==> config.mk <==
export PLATFORM = asap7
export DESIGN_NAME = ofdm_subcarrier_framer_flat
export DESIGN_NICKNAME = d
export VERILOG_FILES = /design/src/rtl/ofdm_pkg.sv /design/src/rtl/ofdm_subcarrier_framer_if.sv /design/src/rtl/ofdm_bin_classifier.sv /design/src/rtl/ofdm_subcarrier_framer.sv /design/src/flat_wrapper.sv
export SDC_FILE = /design/constraint.sdc
export NUM_CORES = 1
export LEC_CHECK = 0
export BUFFER_PORTS_ARGS = -buffer_cell BUFx2_ASAP7_75t_R
export CORE_MARGIN = 1
export CORE_UTILIZATION = 30
export CORNER = TC
export DETAILED_ROUTE_END_ITERATION = 10
export PLACE_DENSITY = 0.57
export SYNTH_ARGS = -nofsm -noshare
export SYNTH_HDL_FRONTEND = slang
export SYNTH_SLANG_ARGS = --single-unit
==> constraint.sdc <==
# times in ps, capacitances in fF
create_clock -name clk -period 1060 [get_ports clk]
set_input_delay 53 -clock clk [delete_from_list [all_inputs] [get_ports clk]]
set_output_delay 53 -clock clk [all_outputs]
set_load 3 [all_outputs]
==> src/rtl/ofdm_pkg.sv <==
// rtl/ofdm_pkg.sv - bin classes, pilot values and frame geometry helpers for the subcarrier framer
package ofdm_pkg;

  typedef enum logic [1:0] {
    BIN_NULL  = 2'd0,
    BIN_PILOT = 2'd1,
    BIN_DATA  = 2'd2
  } bin_class_e;

  typedef enum logic [1:0] {
    ST_FILL  = 2'd0,
    ST_PAD   = 2'd1,
    ST_DRAIN = 2'd2
  } framer_state_e;

  localparam logic [7:0] PILOT_POS = 8'h11;
  localparam logic [7:0] PILOT_NEG = 8'hFF;

  // DC and the guard band straddling Nyquist win over the pilot lattice
  function automatic bin_class_e bin_class(input int k, input int n_sub, input int ng_half,
                                           input int pilot_stride, input int pilot_offset);
    bin_class_e cls;
    if (k == 0 || (k >= n_sub / 2 - ng_half && k < n_sub / 2 + ng_half)) begin
      cls = BIN_NULL;
    end else if (k % pilot_stride == pilot_offset) begin
      cls = BIN_PILOT;
    end else begin
      cls = BIN_DATA;
    end
    return cls;
  endfunction

  function automatic int n_data(input int n_sub, input int ng_half,
                                input int pilot_stride, input int pilot_offset);
    int cnt;
    cnt = 0;
    for (int k = 0; k < n_sub; k++) begin
      if (bin_class(k, n_sub, ng_half, pilot_stride, pilot_offset) == BIN_DATA) begin
        cnt++;
      end
    end
    return cnt;
  endfunction

endpackage

==> src/rtl/ofdm_subcarrier_framer_if.sv <==
// rtl/ofdm_subcarrier_framer_if.sv - symbol-in and bin-out handshake bundle of the framer
interface ofdm_subcarrier_framer_if;

  logic [7:0] sym_in;
  logic       sym_valid;
  logic       sym_ready;
  logic       flush;
  logic [7:0] out_data;
  logic       out_valid;
  logic       out_ready;
  logic       out_first;
  logic       out_last;

  modport master (
    output sym_in, sym_valid, flush, out_ready,
    input  sym_ready, out_data, out_valid, out_first, out_last
  );

  modport slave (
    input  sym_in, sym_valid, flush, out_ready,
    output sym_ready, out_data, out_valid, out_first, out_last
  );

endinterface

==> src/rtl/ofdm_bin_classifier.sv <==
// rtl/ofdm_bin_classifier.sv - combinational bin index to bin class decode
module ofdm_bin_classifier
  import ofdm_pkg::*;
#(
  parameter int N_SUB        = 16,
  parameter int NG_HALF      = 2,
  parameter int PILOT_STRIDE = 4,
  parameter int PILOT_OFFSET = 2,
  localparam int BIN_W       = $clog2(N_SUB)
) (
  input  logic [BIN_W-1:0] bin_idx,
  output bin_class_e       bin_cls
);

  assign bin_cls = bin_class(int'(bin_idx), N_SUB, NG_HALF, PILOT_STRIDE, PILOT_OFFSET);

endmodule

==> src/rtl/ofdm_subcarrier_framer.sv <==
// rtl/ofdm_subcarrier_framer.sv - gathers mapped symbols and streams one IFFT frame with pilots and nulls
module ofdm_subcarrier_framer
  import ofdm_pkg::*;
#(
  parameter int N_SUB        = 16,
  parameter int NG_HALF      = 2,
  parameter int PILOT_STRIDE = 4,
  parameter int PILOT_OFFSET = 2
) (
  input  logic                     clk,
  input  logic                     rst_n,
  ofdm_subcarrier_framer_if.slave  sif,
  output logic [7:0]               frame_count,
  output logic                     busy
);

  localparam int N_DATA = n_data(N_SUB, NG_HALF, PILOT_STRIDE, PILOT_OFFSET);
  localparam int BIN_W  = $clog2(N_SUB);
  localparam int CNT_W  = $clog2(N_DATA + 1);
  localparam logic [CNT_W-1:0] LAST_WR  = CNT_W'(N_DATA - 1);
  localparam logic [BIN_W-1:0] LAST_BIN = BIN_W'(N_SUB - 1);

  generate
    if (N_DATA < 1) begin : g_bad_geometry
      $error("ofdm_subcarrier_framer: subcarrier geometry leaves no data bins");
    end
  endgenerate

  framer_state_e    state_q, state_d;
  logic [7:0]       sym_buf_q [N_DATA];
  logic [CNT_W-1:0] wr_cnt_q, rd_cnt_q, rd_next, ld_rd;
  logic [BIN_W-1:0] bin_cnt_q, ld_bin;
  logic             pilot_pol_q, cur_data_q;
  logic [7:0]       out_data_q, rd_word, ld_word, wr_data;
  logic             out_valid_q, out_first_q, out_last_q;
  logic [7:0]       frame_count_q;
  logic             accept, fill_done, pad_done, beat, frame_end;
  logic             load_first, load_next, wr_en;
  bin_class_e       ld_cls;

  always_comb begin
    accept     = (state_q == ST_FILL) && sif.sym_valid;
    fill_done  = accept && (wr_cnt_q == LAST_WR);
    pad_done   = (state_q == ST_PAD) && (wr_cnt_q == LAST_WR);
    beat       = (state_q == ST_DRAIN) && out_valid_q && sif.out_ready;
    frame_end  = beat && (bin_cnt_q == LAST_BIN);
    load_first = fill_done || pad_done;
    load_next  = beat && !frame_end;
    wr_en      = accept || (state_q == ST_PAD);
    wr_data    = accept ? sif.sym_in : 8'h00;

    state_d = state_q;
    case (state_q)
      ST_FILL: begin
        // a symbol taken alongside flush is stored first; completing the frame skips padding
        if (fill_done) begin
          state_d = ST_DRAIN;
        end else if (sif.flush && (accept || wr_cnt_q != '0)) begin
          state_d = ST_PAD;
        end
      end
      ST_PAD: begin
        if (pad_done) state_d = ST_DRAIN;
      end
      ST_DRAIN: begin
        if (frame_end) state_d = ST_FILL;
      end
      default: state_d = ST_FILL;
    endcase
  end

  always_ff @(posedge clk or negedge rst_n) begin
    if (!rst_n) begin
      state_q <= ST_FILL;
    end else begin
      state_q <= state_d;
    end
  end

  // the output register always holds the bin being offered; the next bin is prepared on each beat
  assign rd_next = rd_cnt_q + CNT_W'(cur_data_q);
  assign ld_bin  = load_first ? '0 : bin_cnt_q + 1'b1;
  assign ld_rd   = load_first ? '0 : rd_next;

  ofdm_bin_classifier #(
    .N_SUB        (N_SUB),
    .NG_HALF      (NG_HALF),
    .PILOT_STRIDE (PILOT_STRIDE),
    .PILOT_OFFSET (PILOT_OFFSET)
  ) u_classifier (
    .bin_idx (ld_bin),
    .bin_cls (ld_cls)
  );

  always_comb begin
    rd_word = 8'h00;
    for (int i = 0; i < N_DATA; i++) begin
      if (ld_rd == CNT_W'(i)) rd_word = sym_buf_q[i];
    end
    case (ld_cls)
      BIN_PILOT: ld_word = pilot_pol_q ? PILOT_NEG : PILOT_POS;
      BIN_DATA:  ld_word = rd_word;
      default:   ld_word = 8'h00;
    endcase
  end

  always_ff @(posedge clk or negedge rst_n) begin
    if (!rst_n) begin
      for (int i = 0; i < N_DATA; i++) sym_buf_q[i] <= 8'h00;
    end else if (wr_en) begin
      for (int i = 0; i < N_DATA; i++) begin
        if (wr_cnt_q == CNT_W'(i)) sym_buf_q[i] <= wr_data;
      end
    end
  end

  always_ff @(posedge clk or negedge rst_n) begin
    if (!rst_n) begin
      wr_cnt_q      <= '0;
      rd_cnt_q      <= '0;
      bin_cnt_q     <= '0;
      pilot_pol_q   <= 1'b0;
      cur_data_q    <= 1'b0;
      out_data_q    <= 8'h00;
      out_valid_q   <= 1'b0;
      out_first_q   <= 1'b0;
      out_last_q    <= 1'b0;
      frame_count_q <= 8'h00;
    end else begin
      if (load_first) begin
        wr_cnt_q <= '0;
      end else if (wr_en) begin
        wr_cnt_q <= wr_cnt_q + 1'b1;
      end

      if (load_first || load_next) begin
        bin_cnt_q   <= ld_bin;
        rd_cnt_q    <= ld_rd;
        cur_data_q  <= (ld_cls == BIN_DATA);
        out_data_q  <= ld_word;
        out_valid_q <= 1'b1;
        out_first_q <= load_first;
        out_last_q  <= (ld_bin == LAST_BIN);
      end else if (frame_end) begin
        bin_cnt_q     <= '0;
        rd_cnt_q      <= '0;
        cur_data_q    <= 1'b0;
        out_data_q    <= 8'h00;
        out_valid_q   <= 1'b0;
        out_first_q   <= 1'b0;
        out_last_q    <= 1'b0;
        frame_count_q <= frame_count_q + 8'd1;
        pilot_pol_q   <= ~pilot_pol_q;
      end
    end
  end

  assign sif.sym_ready = (state_q == ST_FILL);
  assign sif.out_data  = out_data_q;
  assign sif.out_valid = out_valid_q;
  assign sif.out_first = out_first_q;
  assign sif.out_last  = out_last_q;
  assign frame_count   = frame_count_q;
  assign busy          = (state_q == ST_DRAIN) || ((state_q == ST_FILL) && (wr_cnt_q != '0));

endmodule

==> src/flat_wrapper.sv <==
// flat-port wrapper written by rule: the top's interface ports become plain ports
module ofdm_subcarrier_framer_flat import ofdm_pkg::*;
#(
  parameter int N_SUB        = 16,
  parameter int NG_HALF      = 2,
  parameter int PILOT_STRIDE = 4,
  parameter int PILOT_OFFSET = 2
)
  (clk, rst_n, frame_count, busy, sif_sym_in, sif_sym_valid, sif_flush, sif_out_ready, sif_sym_ready, sif_out_data, sif_out_valid, sif_out_first, sif_out_last);
  ofdm_subcarrier_framer_if sif_i ();
  input  logic clk;
  input  logic rst_n;
  output logic [7:0] frame_count;
  output logic busy;
  input wire logic [$bits(sif_i.sym_in)-1:0] sif_sym_in;
  input wire logic [$bits(sif_i.sym_valid)-1:0] sif_sym_valid;
  input wire logic [$bits(sif_i.flush)-1:0] sif_flush;
  input wire logic [$bits(sif_i.out_ready)-1:0] sif_out_ready;
  output wire logic [$bits(sif_i.sym_ready)-1:0] sif_sym_ready;
  output wire logic [$bits(sif_i.out_data)-1:0] sif_out_data;
  output wire logic [$bits(sif_i.out_valid)-1:0] sif_out_valid;
  output wire logic [$bits(sif_i.out_first)-1:0] sif_out_first;
  output wire logic [$bits(sif_i.out_last)-1:0] sif_out_last;
  assign sif_i.sym_in = sif_sym_in;
  assign sif_i.sym_valid = sif_sym_valid;
  assign sif_i.flush = sif_flush;
  assign sif_i.out_ready = sif_out_ready;
  assign sif_sym_ready = sif_i.sym_ready;
  assign sif_out_data = sif_i.out_data;
  assign sif_out_valid = sif_i.out_valid;
  assign sif_out_first = sif_i.out_first;
  assign sif_out_last = sif_i.out_last;
  ofdm_subcarrier_framer #(.N_SUB(N_SUB), .NG_HALF(NG_HALF), .PILOT_STRIDE(PILOT_STRIDE), .PILOT_OFFSET(PILOT_OFFSET)) u_core (.clk(clk), .rst_n(rst_n), .sif(sif_i), .frame_count(frame_count), .busy(busy));
endmodule
* Word-level counts from Yosys, hierarchy flattened
Index checks and enable logic that the tools add are counted.
** Word-level totals
- Output and inout port bits :: 21
- Bits in registers :: 99
- Word-level logic and storage cells :: 117
- Bits in read-only memories :: 0
- Input port bits :: 13
- Bits in writable memories :: 0
- Memories :: 0
- Latch bits :: 0
** Cells by class
- $lt $le $gt $ge :: 2
- Shifts and indexed selects :: 0
- Divide/modulo/power cells :: 0
- Muxes and demuxes :: 32
- Reductions and logical operators :: 34
- Bitwise gates (word level) :: 2
- Equality and inequality tests :: 24
- Add/sub/neg operators :: 4
- $mul :: 0
** Operators with widths (number)
- $mux W8 :: 12
- $eq A4 B3 Y1 const B :: 8
- $mux W4 :: 7
- $reduce_and A2 Y1 :: 9
- $eq A4 B2 Y1 const B :: 4
- $pmux W8 S2 :: 1
- $logic_not A4 Y1 :: 3
- $mux W2 :: 6
- $logic_and A1 B1 Y1 :: 10
- $add A4 B1 Y4 const B :: 2
- $add A8 B1 Y8 const B :: 1
- $eq A4 B1 Y1 const B :: 2
- $eq A4 B4 Y1 const B :: 2
- $eq A2 B2 Y1 const B :: 3
- $logic_or A1 B1 Y1 :: 6
- $pmux W2 S3 :: 1
- $mux W1 :: 5
- $add A4 B1 Y4 :: 1
- $eq A2 B1 Y1 const B :: 2
- $ge A4 B3 Y1 const B :: 1
- $lt A4 B4 Y1 const B :: 1
- $ne A2 B1 Y1 const B :: 2
- $reduce_bool A2 Y1 :: 2
- $reduce_bool A4 Y1 :: 1
- 5 further kinds :: 6

* Depth between registers and ports, before layout
Gate-level depths: netlist (run 1).
- Depth after elaboration :: 16
- Gate-level depth with buffers :: 9
- Gate-level depth less buffers :: 7

* Cells and area by module
From an unflattened synthesis (run 1), not the netlist that was laid out.
** Unflattened totals
- Cells, all modules :: 499
- Area total of the unflattened synthesis :: 75.379 um2
** By module, submodules not included
- ofdm_subcarrier_framer :: times used 1, cells each 492, seq. area each 37.529 um2, area each 74.766 um2
- ofdm_bin_classifier :: times used 1, cells each 7, seq. area each 0.000 um2, area each 0.612 um2

* Least setup slack after synthesis (run 1)
Ideal clock, no wire load.
- Path kind :: flip-flop to flip-flop
- Start point :: register u_core.state_q[0]
- End point :: register u_core.frame_count_q[7], in the netlist u_core.frame_count[7]
- Setup slack :: 709.1 ps
- Period minus slack after synthesis :: 350.9 ps
- Cell stages (with the launch flop) :: 9
- Setup time :: 27.8 ps
- Path buffers :: 1
- Required time :: 1032.2 ps
- Arrival :: 323.1 ps
- Cells stage by stage :: DFFASRHQNx1 -> INVx3 -> OR4x1 -> BUFx6f -> OR3x2 -> OR4x2 -> OR3x2 -> NOR2x2 -> XNOR2x1
** Between the ends
- Word-level cells in the longest chain between the ends :: 9
- Elaborated cells between the ends (all ways) :: 15
- Classes of those cells :: 2 x eq/ne; 1 x bitwise; 12 x reduce/logical
** Ends and longest elaborated chain
- start, declared :: line ofdm_subcarrier_framer.sv:29 : framer_state_e state_q, state_d;
- start signal, assigned :: line ofdm_subcarrier_framer.sv:76 : state_q <= state_d;
- $eq A2 B2 Y1 :: line ofdm_subcarrier_framer.sv:45 : beat = (state_q == ST_DRAIN) && out_valid_q && sif.out_ready;
- $logic_and A1 B1 Y1 (2 in a row) :: line ofdm_subcarrier_framer.sv:45
- $logic_and A1 B1 Y1 :: line ofdm_subcarrier_framer.sv:46 : frame_end = beat && (bin_cnt_q == LAST_BIN);
- $logic_not A1 Y1 :: line ofdm_subcarrier_framer.sv:48 : load_next = beat && !frame_end;
- $logic_and A1 B1 Y1 :: line ofdm_subcarrier_framer.sv:48
- $logic_or A1 B1 Y1 :: line ofdm_subcarrier_framer.sv:136 : if (load_first || load_next) begin
- $not A1 Y1 (no line)
- $reduce_and A2 Y1 (no line) *
- end signal, assigned :: line ofdm_subcarrier_framer.sv:152 : frame_count_q <= frame_count_q + 8'd1;
- end, declared :: line ofdm_subcarrier_framer.sv:36 : logic [7:0] frame_count_q;
Every way passes the cells marked *; elsewhere a longest branch is shown, timed or not.
A chain may end at the register's enable or synchronous reset.

* Final worst setup path (run 1)
- Start point :: register u_core.wr_cnt_q[2]
- End point :: register u_core.out_data_q[4], in the netlist u_core.sif.out_data[4]
** Between the ends
- Word-level cells in the longest chain between the ends :: 15
- Elaborated cells between the ends (all ways) :: 36
- Classes of those cells :: 2 x order compare; 11 x eq/ne; 14 x mux; 9 x reduce/logical
** Ends and longest elaborated chain
- start, declared :: line ofdm_subcarrier_framer.sv:31 : logic [CNT_W-1:0] wr_cnt_q, rd_cnt_q, rd_next, ld_rd;
- start signal, assigned :: line ofdm_subcarrier_framer.sv:133 : wr_cnt_q <= wr_cnt_q + 1'b1;
- $eq A4 B3 Y1 * :: line ofdm_subcarrier_framer.sv:43, ofdm_subcarrier_framer.sv:44
- $logic_and A1 B1 Y1 (on tied branches) :: line ofdm_subcarrier_framer.sv:43, ofdm_subcarrier_framer.sv:44
- $logic_or A1 B1 Y1 * :: line ofdm_subcarrier_framer.sv:47 : load_first = fill_done || pad_done;
- $mux W4 :: line ofdm_subcarrier_framer.sv:83 : assign ld_rd = load_first ? '0 : rd_next;
- $logic_not A4 Y1 :: line ofdm_subcarrier_framer.sv:98 : if (ld_rd == CNT_W'(i)) rd_word = sym_buf_q[i];
- $mux W8 (8 in a row) :: line ofdm_subcarrier_framer.sv:98
- $pmux W8 S2 :: line ofdm_subcarrier_framer.sv:100 : case (ld_cls)
- $mux W8 :: line ofdm_subcarrier_framer.sv:136
- end signal, assigned :: line ofdm_subcarrier_framer.sv:140 : out_data_q <= ld_word;
- end, declared :: line ofdm_subcarrier_framer.sv:34 : logic [7:0] out_data_q, rd_word, ld_word, wr_data;
Marked as above.

==> results of run 1 <==
==> cell type report <==
| class | instances | area, µm² |
|---|---|---|
| clock inverter | 5 | 1.18 |
| tap | 116 | 3.38 |
| fill | 1146 | 162 |
| clock buffer | 11 | 1.33 |
| sequential | 99 | 37.5 |
| timing repair buffer | 35 | 2.58 |
| multi-input combinational | 324 | 34.1 |
| tie | 99 | 4.33 |
| inverter | 40 | 1.79 |
==> logic make-up after synthesis <==
family	synth area share, %
compound gates	21.9
xor+xnor	2.80
fa+ha+maj	0.172
buf+inv	5.78
flops	49.3
other cells	0.0575
simple gates	20.0
==> synth_stat cells <==
cell type / n
XNOR2x2_ASAP7_75t_R: 9
BUFx3_ASAP7_75t_R: 6
NOR2x2_ASAP7_75t_R: 1
BUFx4f_ASAP7_75t_R: 1
NAND2x1_ASAP7_75t_R: 46
XNOR2x1_ASAP7_75t_R: 3
AOI211x1_ASAP7_75t_R: 1
MAJx2_ASAP7_75t_R: 1
AO221x1_ASAP7_75t_R: 3
OA222x2_ASAP7_75t_R: 5
AO211x2_ASAP7_75t_R: 1
BUFx6f_ASAP7_75t_R: 3
AND4x2_ASAP7_75t_R: 2
DFFASRHQNx1_ASAP7_75t_R: 99
OR5x1_ASAP7_75t_R: 3
OAI22x1_ASAP7_75t_R: 18
AND3x1_ASAP7_75t_R: 6
OAI21x1_ASAP7_75t_R: 9
AOI22x1_ASAP7_75t_R: 4
INVx3_ASAP7_75t_R: 1
OR4x2_ASAP7_75t_R: 3
AOI21x1_ASAP7_75t_R: 4
AO21x1_ASAP7_75t_R: 40
NOR2x1_ASAP7_75t_R: 37
AND5x1_ASAP7_75t_R: 2
OR2x2_ASAP7_75t_R: 9
XOR2x2_ASAP7_75t_R: 1
TIEHIx1_ASAP7_75t_R: 1
INVx2_ASAP7_75t_R: 1
AND4x1_ASAP7_75t_R: 6
AND2x2_ASAP7_75t_R: 25
OA21x2_ASAP7_75t_R: 42
NAND3x1_ASAP7_75t_R: 1
OR3x1_ASAP7_75t_R: 9
AO32x1_ASAP7_75t_R: 5
OR3x2_ASAP7_75t_R: 2
INVx1_ASAP7_75t_R: 38
OR4x1_ASAP7_75t_R: 12
OA211x2_ASAP7_75t_R: 4
NOR3x1_ASAP7_75t_R: 1
OA22x2_ASAP7_75t_R: 8
BUFx2_ASAP7_75t_R: 21
OA31x2_ASAP7_75t_R: 1
==> how the worst max path moves through the flow <==
stage          slack (ps)  cells after the start                endpoint
4_1_cts               623                      7  u_core.sif.out_data[4]
3_3_place_gp          644                      7  u_core.sif.out_data[4]
6_report              619                      7  u_core.sif.out_data[4]
2_1_floorplan         709                      8   u_core.frame_count[7]
5_1_grt               599                      7  u_core.sif.out_data[4]
3_5_place_dp          630                      7  u_core.sif.out_data[4]
==> metrics by stage <==
step / util (%) / cells / instance area [µm²] / setup WS (ps)
after global routing: 34.7 / 729 / 86.3 / 599
final: 34.7 / 729 / 86.3 / 619
after CTS: 34.7 / 729 / 86.3 / 623
after floorplan: - / 593 / 80.4 / 709
after detailed placement: 33.7 / 712 / 83.7 / 630
after global placement: 33.7 / 712 / 83.7 / 644
==> worst reg2reg max path: cells and delay by family (launching register included) <==
| family | cells | stage delay, ps |
|---|---|---|
| AOI/OAI and AO/OA | 2 | 68 |
| DFF | 1 | 83 |
| buffers and inverters | 1 | 33 |
| and+or+nand+nor | 4 | 253 |
==> flip-flops by register name, summed over array words and instances (netlist names) <==
name	count
u_core.rd_cnt_q	4
u_core.bin_cnt_q	4
u_core.state_q	2
u_core.sif.out_data	8
u_core.wr_cnt_q	4
u_core.sif.out_valid	1
u_core.pilot_pol_q	1
u_core.frame_count	8
u_core.sym_buf_q	64
u_core.sif.out_first	1
u_core.cur_data_q	1
u_core.sif.out_last	1
==> repair_timing <==
item / CTS / global route
resized for setup: 0 / 0
setup endpoints to repair: 0 / 0
endpoints found under the hold margin: 1 / 0
hold buffers: 1 / 0
==> power breakdown <==
| part | switching [mW] | internal [mW] |
|---|---|---|
| Clock | 0.0415 | 0.0269 |
| Sequential | 0.0461 | 0.164 |
| Combinational | 0.119 | 0.113 |
==> layer usage <==
| layer | global-route usage, % | share of wire, % | up-vias |
|---|---|---|---|
| M4 | 1.69 | 7.4 | 35 |
| M5 | 1.50 | 1.9 | 0 |
| M1 | - | - | 1832 |
| M7 | 0 | 0 | - |
| M6 | 0 | 0 | 0 |
| M2 | 15.0 | 40 | 3041 |
| M3 | 12.8 | 50 | 250 |
==> layout by cell type (no fill, tap or decap), drive strengths merged, types with 2 or more instances in the layout <==
| cell | synthesis | routed |
|---|---|---|
| AND2 | 25 | 25 |
| AND3 | 6 | 6 |
| AND4 | 8 | 8 |
| AND5 | 2 | 2 |
| AO21 | 40 | 40 |
| AO221 | 3 | 3 |
| AO32 | 5 | 5 |
| AOI21 | 4 | 4 |
| AOI22 | 4 | 4 |
| BUF | 31 | 46 |
| CKINVDC | 0 | 3 |
| DFFASRHQN | 99 | 99 |
| INV | 40 | 42 |
| NAND2 | 46 | 46 |
| NOR2 | 38 | 38 |
| OA21 | 42 | 42 |
| OA211 | 4 | 4 |
| OA22 | 8 | 8 |
| OA222 | 5 | 5 |
| OAI21 | 9 | 9 |
| OAI22 | 18 | 18 |
| OR2 | 9 | 9 |
| OR3 | 11 | 11 |
| OR4 | 15 | 15 |
| OR5 | 3 | 3 |
| TIEHI | 1 | 99 |
| XNOR2 | 12 | 12 |
==> flow_summary.rst, run 1 <==
.. list-table::
   :header-rows: 1

   * - Metric
     - Value
   * - Area Overhead vs Synth
     - 13.3%
   * - CTS tree
     - built
   * - Clock-pin slew reported for the worst setup and hold paths after clock tree synthesis
     - 32 ps
   * - Clock sink count
     - 99
   * - Count of synthesis-stage warnings from yosys
     - 1
   * - Startpoint of the worst register-to-register path
     - u_core.wr_cnt_q[2]
   * - Kind of critical path
     - register to register
   * - Routed WL per cell
     - 2.25 µm
   * - Count of nets left with antenna violations after detail routing
     - 0
   * - Root Driver
     - BUFx4_ASAP7_75t_R
   * - Setup slack, reg-to-reg
     - 619 ps
   * - Worst EP required
     - 1121 ps
   * - Core Footprint
     - 249 µm²
   * - Max-cap check violation count
     - 0
   * - Hold_ws
     - 7.21 ps
   * - Run status
     - finished, final reports clean
   * - Max-slew violation total from the final report
     - 0
   * - M2 wire length
     - 660 µm
   * - Yosys reg bits
     - 99
   * - Pre-Repair DR Iteration Count
     - 4
   * - Yosys top cell by area
     - DFFASRHQNx1_ASAP7_75t_R
   * - Detailed-placement wirelength estimate
     - 1180 µm
   * - Part of the Yosys area used for sequential elements
     - 49.3%
   * - Vias per cell
     - 7.08
   * - Number of CTS-inserted buffers
     - 9
   * - Buffers plus inverters on the worst setup path
     - 1
   * - Total gr overflow
     - 0
   * - Tot Pwr
     - 0.511 mW
   * - Last weighted congestion value of the routability-driven placer
     - 0.561
   * - M4 Routed Length
     - 121 µm
   * - Rows
     - 58
   * - Fmax
     - 2270 MHz
   * - Post-CTS Setup Bufs
     - 0
   * - Syn_area_per_cell
     - 0.154 µm²
   * - Vias in the first global route
     - 4625
   * - Critical Path Source Type
     - register
   * - Setup tns final
     - 0 ps
   * - Slowest cell delay on critical path
     - 83 ps
   * - IO Port Bufs
     - 33
   * - PD cells
     - 5920 nW/µm²
   * - Total vias in the final route
     - 5158
   * - ANT cells
     - 0
   * - Relative slew slack
     - 34.0%
   * - All-layer global routing usage
     - 6.34%
   * - Area share of the largest cell type after synthesis
     - 49.3%
   * - Buffer depth of the longest clock path
     - 2
   * - Cell types occupying the most area after synthesis
     - DFFASRHQNx1_ASAP7_75t_R 49%, OA21x2_ASAP7_75t_R 5.6%, NAND2x1_ASAP7_75t_R 5.3%
   * - Post-synthesis cell type count
     - 43
   * - Wire length on M3
     - 829 µm
   * - Share of post-route cells with drive strength above 1
     - 27.2%
   * - Setup repair after global routing missed its margin
     - false
   * - Later-pin clock latency in the skew report
     - 68 ps
   * - Tightest Hold Check Type
     - input pin to async pin
   * - WL final
     - 1640 µm
   * - DRC violation total after the first TritonRoute iteration
     - 174
   * - Setup clock skew after layout
     - 5.25 ps
   * - Register-to-Register Path Depth
     - 7
   * - Starting Density
     - 30.6%
   * - Master of the slowest instance on the critical path
     - NAND2x1_ASAP7_75t_R
   * - Post-detailed-route DRC marker count
     - 0
   * - Overall die area
     - 321 µm²
   * - Combined area of all synthesized cells
     - 76.1 µm²
   * - Nets
     - 621
   * - Leakage power of the design
     - 54.4 nW
   * - Maximum number of pins on one net before global-route repair
     - 54
   * - Capture instance of the worst register-to-register path
     - u_core.sif.out_data[4]
   * - Height of the chip
     - 17.9 µm
   * - H-tree levels
     - 3
   * - Peak fanout along the critical path
     - 25
   * - Endpoints failing setup
     - 0
   * - Tmin final
     - 441 ps
   * - Hold Fails Final Rpt
     - 0
   * - Synthesized netlist cell count
     - 495
   * - Top-Level Pins
     - 34
   * - Type of element capturing the critical path
     - register
   * - Crit path cell chain
     - INVx1, AND4x1, NAND2x1, NAND2x1, OA222x2, AND4x1, OAI22x1
   * - Crit. Startpoint
     - u_core.wr_cnt_q[2]
   * - Worst vdd rail ir drop
     - 1.23 mV
   * - Global-route wire length before repair
     - 2570 µm
   * - Family with the most delay on the worst path
     - simple AND/OR/NAND/NOR gates
   * - Die X-Extent
     - 17.9 µm
   * - Actual transition at the worst max-transition pin
     - 211 ps
   * - Arrival time of data at the critical path endpoint
     - 503 ps
   * - Final cycle utilization of the critical path
     - 41.6%
No activity file was read; power rests on OpenSTA's default activity.
==> inputs of run 2 (changes only) <==
==> constraint.sdc (replaced) <==
# times in ps, capacitances in fF
create_clock -name clk -period 440 [get_ports clk]
set_input_delay 22 -clock clk [delete_from_list [all_inputs] [get_ports clk]]
set_output_delay 22 -clock clk [all_outputs]
set_load 3 [all_outputs]
==> run 2 against run 1 <==
  * Clock power is 130% higher
  * First-iteration DRC count is 20% lower
  * Highest routed layer unchanged
  * Clock skew is 0.19 ps lower
  * Critical path depth stayed put
  * Sequential power is 140% higher
==> flow_summary.rst, run 2 (same netlist as run 1, synthesis figures left out) <==
.. list-table::
   :header-rows: 1

   * - Metric
     - Value
   * - Tot Pwr
     - 1.22 mW
   * - Total gr overflow
     - 0
   * - Tmin final
     - 383 ps
   * - Startpoint of the worst register-to-register path
     - u_core.wr_cnt_q[2]
   * - Critical Path Source Type
     - register
   * - Largest register by flop count
     - u_core.sym_buf_q
   * - Height of the chip
     - 17.9 µm
   * - Vias in the first global route
     - 4715
   * - Max-cap check violation count
     - 0
   * - Clock-pin slew reported for the worst setup and hold paths after clock tree synthesis
     - 30 ps
   * - ANT cells
     - 0
   * - Total vias in the final route
     - 5109
   * - Endpoints failing setup
     - 0
   * - Core Footprint
     - 249 µm²
   * - H-tree levels
     - 3
   * - Type of element capturing the critical path
     - register
   * - Count of nets left with antenna violations after detail routing
     - 0
   * - Post-detailed-route DRC marker count
     - 0
   * - Tightest Hold Check Type
     - input pin to async pin
   * - Setup clock skew after layout
     - 5.06 ps
   * - Number of CTS-inserted buffers
     - 9
   * - Rows
     - 58
   * - Starting Density
     - 30.6%
   * - Count of filler cells inserted in the layout
     - 1176
   * - Worst vdd rail ir drop
     - 2.67 mV
   * - PD cells
     - 14100 nW/µm²
   * - Routed WL per cell
     - 2.15 µm
   * - Number of instances resized during post-cts repair
     - 0
   * - Arrival time of data at the critical path endpoint
     - 433 ps
   * - Max-slew violation total from the final report
     - 0
   * - Clock sink count
     - 99
   * - Multi-input combinational cell area
     - 34.1 µm²
   * - Kind of critical path
     - register to register
   * - Top-Level Pins
     - 34
   * - Register area
     - 37.5 µm²
   * - Actual transition at the worst max-transition pin
     - 204 ps
   * - Maximum number of pins on one net before global-route repair
     - 58
   * - Top library cells by usage in the layout, fill and taps aside
     - 99 x DFFASRHQNx1_ASAP7_75t_R, 99 x TIEHIx1_ASAP7_75t_R, 46 x NAND2x1_ASAP7_75t_R
   * - Share of post-route cells with drive strength above 1
     - 28.8%
   * - DRC violation total after the first TritonRoute iteration
     - 140
   * - Nets
     - 634
   * - Relative slew slack
     - 36.2%
   * - Final cycle utilization of the critical path
     - 87.2%
   * - Post-CTS Setup Bufs
     - 0
   * - Setup tns final
     - 0 ps
   * - Hold Fails Final Rpt
     - 0
   * - Leakage power of the design
     - 55.4 nW
   * - Max FFs per register
     - 64
   * - Area Overhead vs Synth
     - 14.0%
   * - Run status
     - finished, final reports clean
   * - CTS tree
     - built
   * - Peak fanout along the critical path
     - 13
   * - Setup repair after global routing missed its margin
     - false
   * - Last weighted congestion value of the routability-driven placer
     - 0.565
   * - Overall die area
     - 321 µm²
   * - Detailed-placement wirelength estimate
     - 1180 µm
   * - WL final
     - 1590 µm
   * - Hold_ws
     - 0.472 ps
   * - Die X-Extent
     - 17.9 µm
   * - Crit. Startpoint
     - u_core.wr_cnt_q[2]
   * - All-layer global routing usage
     - 6.19%
   * - Global-route wire length before repair
     - 2560 µm
   * - Buffer depth of the longest clock path
     - 2
   * - Worst EP required
     - 489 ps
   * - IO Port Bufs
     - 33
   * - Fmax
     - 2610 MHz
   * - Number of buffers added to fix hold violations after cts
     - 10
   * - Later-pin clock latency in the skew report
     - 67 ps
   * - Vias per cell
     - 6.89
   * - Root Driver
     - BUFx4_ASAP7_75t_R
   * - Pre-Repair DR Iteration Count
     - 3
[run 2: area by class of cell]
| cell class | instances | area share (%) |
|---|---|---|
| multi-input cells | 324 | 39.4 |
| flip-flops and latches | 99 | 43.3 |
| clock inverters | 4 | 0.672 |
| tie cells | 99 | 4.99 |
| well taps | 116 | 3.90 |
| clock buffers | 12 | 1.58 |
| inverters | 40 | 2.07 |
| repair buffers | 48 | 4.18 |
[run 2: power breakdown]
group | switching [mW] | total (mW) | internal, mW
registers | 0.108 | 0.504 | 0.396
clock network | 0.0926 | 0.154 | 0.0615
logic | 0.288 | 0.563 | 0.275
total | 0.489 | 1.22 | 0.732
[run 2: path summary, 6_finish.rpt]
check                                          to  slack, ps  cells after the start
max                        u_core.sif.out_data[1]         57                      7
min                          u_core.sym_buf_q[45]        0.5                      4
max reg2reg                u_core.sif.out_data[1]         57                      7
min reg2reg                  u_core.sym_buf_q[53]         57                      1
max in group asynchronous   u_core.frame_count[7]        358                      4
min in group clk             u_core.sym_buf_q[53]          3                      4
[run 2: routing by layer]
layer / share of wire, % / global-route usage (%) / routed length (µm)
M6: 0 / 0 / 0
M4: 7.6 / 1.48 / 121
M2: 41 / 15.3 / 654
M5: 2.3 / 1.59 / 37
M7: 0 / 0 / 0
M3: 49 / 12.0 / 780
[run 2: per-stage QoR]
stage / worst slack, ps / instance area (µm²) / instances / utilization (%)
CTS: 55.7 / 86.7 / 741 / 34.9
floorplan: 89.1 / 80.4 / 593 / -
global placement: 64.5 / 84.0 / 715 / 33.8
global route: 39.7 / 86.8 / 742 / 34.9
finish: 56.5 / 86.8 / 742 / 34.9
detailed placement: 62.3 / 84.0 / 715 / 33.8
[run 2: worst max-delay path, cell delays in order, from the launching register on]
cell and delay, ps:
DFFASRHQNx1_ASAP7_75t_R 83, INVx1_ASAP7_75t_R 32, AND4x1_ASAP7_75t_R 54, AND2x2_ASAP7_75t_R 53
NOR2x1_ASAP7_75t_R 51, OR2x2_ASAP7_75t_R 46, AOI21x1_ASAP7_75t_R 15, AO221x1_ASAP7_75t_R 26
==> inputs of run 3 (changes only) <==
==> constraint.sdc (replaced) <==
# times in ps, capacitances in fF
create_clock -name clk -period 440 [get_ports clk]
set_input_delay 0 -clock clk [delete_from_list [all_inputs] [get_ports clk]]
set_output_delay 0 -clock clk [all_outputs]
set_load 3 [all_outputs]
==> run 3 against run 2 <==
  * Combinational power increased by 1%
  * Setup slack improved by 3.0 ps
  * Design area increased by 1.5%
  * Critical endpoint is now u_core.sif.out_data[5]
==> flow_summary.rst, run 3 (same netlist as run 1, synthesis figures left out) <==
.. list-table::
   :header-rows: 1

   * - Metric
     - Value
   * - All-layer global routing usage
     - 6.33%
   * - Later-pin clock latency in the skew report
     - 68 ps
   * - Height of the chip
     - 17.9 µm
   * - Peak fanout along the critical path
     - 13
   * - Setup tns final
     - 0 ps
   * - Share of post-route cells with drive strength above 1
     - 31.0%
   * - Run status
     - finished, final reports clean
   * - Hold Crit Depth
     - 6
   * - Critical Path Source Type
     - register
   * - Register-to-Register Path Depth
     - 7
   * - Rows
     - 58
   * - Count of filler cells inserted in the layout
     - 1174
   * - IO Port Bufs
     - 33
   * - Vias in the first global route
     - 4702
   * - Actual transition at the worst max-transition pin
     - 257 ps
   * - Hold Path Sink
     - u_core.sym_buf_q[57]
   * - Post-detailed-route DRC marker count
     - 0
   * - Global-route wire length before repair
     - 2590 µm
   * - Type of element capturing the critical path
     - register
   * - Overall die area
     - 321 µm²
   * - Top-Level Pins
     - 34
   * - Buffer depth of the longest clock path
     - 2
   * - Worst EP required
     - 489 ps
   * - H-tree levels
     - 3
   * - Post-CTS Setup Bufs
     - 0
   * - Max-cap check violation count
     - 0
   * - Number of instances resized during post-cts repair
     - 0
   * - Final cycle utilization of the critical path
     - 86.5%
   * - Vias per cell
     - 6.86
   * - DRC violation total after the first TritonRoute iteration
     - 96
   * - Worst setup timing slack at the placement stage
     - 63.8 ps
   * - CTS tree
     - built
   * - Tot Pwr
     - 1.23 mW
   * - Count of nets left with antenna violations after detail routing
     - 0
   * - Top library cells by usage in the layout, fill and taps aside
     - 99 x DFFASRHQNx1_ASAP7_75t_R, 99 x TIEHIx1_ASAP7_75t_R, 62 x BUFx2_ASAP7_75t_R
   * - Pre-Repair DR Iteration Count
     - 4
   * - Fmax
     - 2630 MHz
   * - PD cells
     - 14000 nW/µm²
   * - Final WS setup
     - 59.5 ps
   * - Tightest Hold Check Type
     - input pin to register
   * - Hold Path Origin
     - sif_sym_in[1]
   * - Relative slew slack
     - 19.8%
   * - Nets
     - 654
   * - Setup repair after global routing missed its margin
     - false
   * - Endpoints failing setup
     - 0
   * - Capture instance of the worst register-to-register path
     - u_core.sif.out_data[5]
   * - Core Footprint
     - 249 µm²
   * - Max-slew violation total from the final report
     - 0
   * - Clock sink count
     - 99
   * - Arrival time of data at the critical path endpoint
     - 430 ps
   * - Hold_ws
     - 4.42 ps
   * - Kind of critical path
     - register to register
   * - Routed WL per cell
     - 2.16 µm
   * - Max FFs per register
     - 64
   * - Maximum number of pins on one net before global-route repair
     - 58
   * - ANT cells
     - 0
   * - Worst vdd rail ir drop
     - 2.91 mV
   * - Detailed-placement wirelength estimate
     - 1190 µm
   * - Setup slack, reg-to-reg
     - 59 ps
   * - Root Driver
     - BUFx4_ASAP7_75t_R
   * - Total gr overflow
     - 0
   * - Total vias in the final route
     - 5224
   * - Setup clock skew after layout
     - 5.51 ps
   * - Area Overhead vs Synth
     - 15.7%
   * - Hold Fails Final Rpt
     - 0
   * - Tmin final
     - 381 ps
   * - Starting Density
     - 30.6%
   * - Largest register by flop count
     - u_core.sym_buf_q
   * - Number of buffers added to fix hold violations after cts
     - 30
   * - WL final
     - 1650 µm
   * - Number of CTS-inserted buffers
     - 9
   * - Clock-pin slew reported for the worst setup and hold paths after clock tree synthesis
     - 31 ps
   * - Leakage power of the design
     - 57.1 nW
   * - Last weighted congestion value of the routability-driven placer
     - 0.574
   * - Startpoint of the worst register-to-register path
     - u_core.wr_cnt_q[0]
   * - Die X-Extent
     - 17.9 µm
## run 3: worst max-delay path, stage by stage (launching register included)
cell and delay [ps]:
DFFASRHQNx1_ASAP7_75t_R 91, INVx2_ASAP7_75t_R 24, AND4x1_ASAP7_75t_R 53, AND2x2_ASAP7_75t_R 52, NOR2x1_ASAP7_75t_R 49, OR2x2_ASAP7_75t_R 47
AOI21x1_ASAP7_75t_R 17, AO221x1_ASAP7_75t_R 26
## run 3: area by class of cell
cell class              count  area [µm²]  share of cell area (%)
clock inverters             4       0.394                   0.447
inverters                  40        1.79                    2.04
tie cells                  99        4.33                    4.92
well taps                 116        3.38                    3.84
flip-flops and latches     99        37.5                    42.6
clock buffers              12        1.44                    1.64
repair buffers             68        5.04                    5.73
multi-input cells         324        34.1                    38.8
## run 3: report_power, final
part	switching, mW	total (mW)	internal, mW
sequential	0.110	0.506	0.396
combinational	0.290	0.570	0.280
clock	0.0928	0.158	0.0652
total	0.492	1.23	0.741
## run 3: how the worst max path moves through the flow
stage          slack, ps  depth (start not counted)                endpoint               start
2_1_floorplan         89                          8   u_core.frame_count[7]   u_core.state_q[0]
3_3_place_gp          66                          7  u_core.sif.out_data[3]  u_core.wr_cnt_q[0]
5_1_grt               47                          7  u_core.sif.out_data[5]  u_core.wr_cnt_q[0]
3_5_place_dp          64                          7  u_core.sif.out_data[1]  u_core.wr_cnt_q[0]
6_report              59                          7  u_core.sif.out_data[5]  u_core.wr_cnt_q[0]
4_1_cts               60                          7  u_core.sif.out_data[1]  u_core.wr_cnt_q[0]
## run 3: per-layer routing
layer  vias up  routed length [µm]  GRT usage, %
M4          36                 134          1.49
M5           0                  33          1.72
M6           0                   0             0
M2        2995                 668          15.5
M7           -                   0             0
M1        1898                   -             -
M3         295                 808          12.3
## run 3: stage by stage
step                util, %  area [µm²]  std cells
floorplan                 -        80.4        593
global placement       33.8        84.0        716
detailed placement     33.8        84.0        716
CTS                    35.4        88.1        762
global route           35.4        88.1        762
finish                 35.4        88.1        762
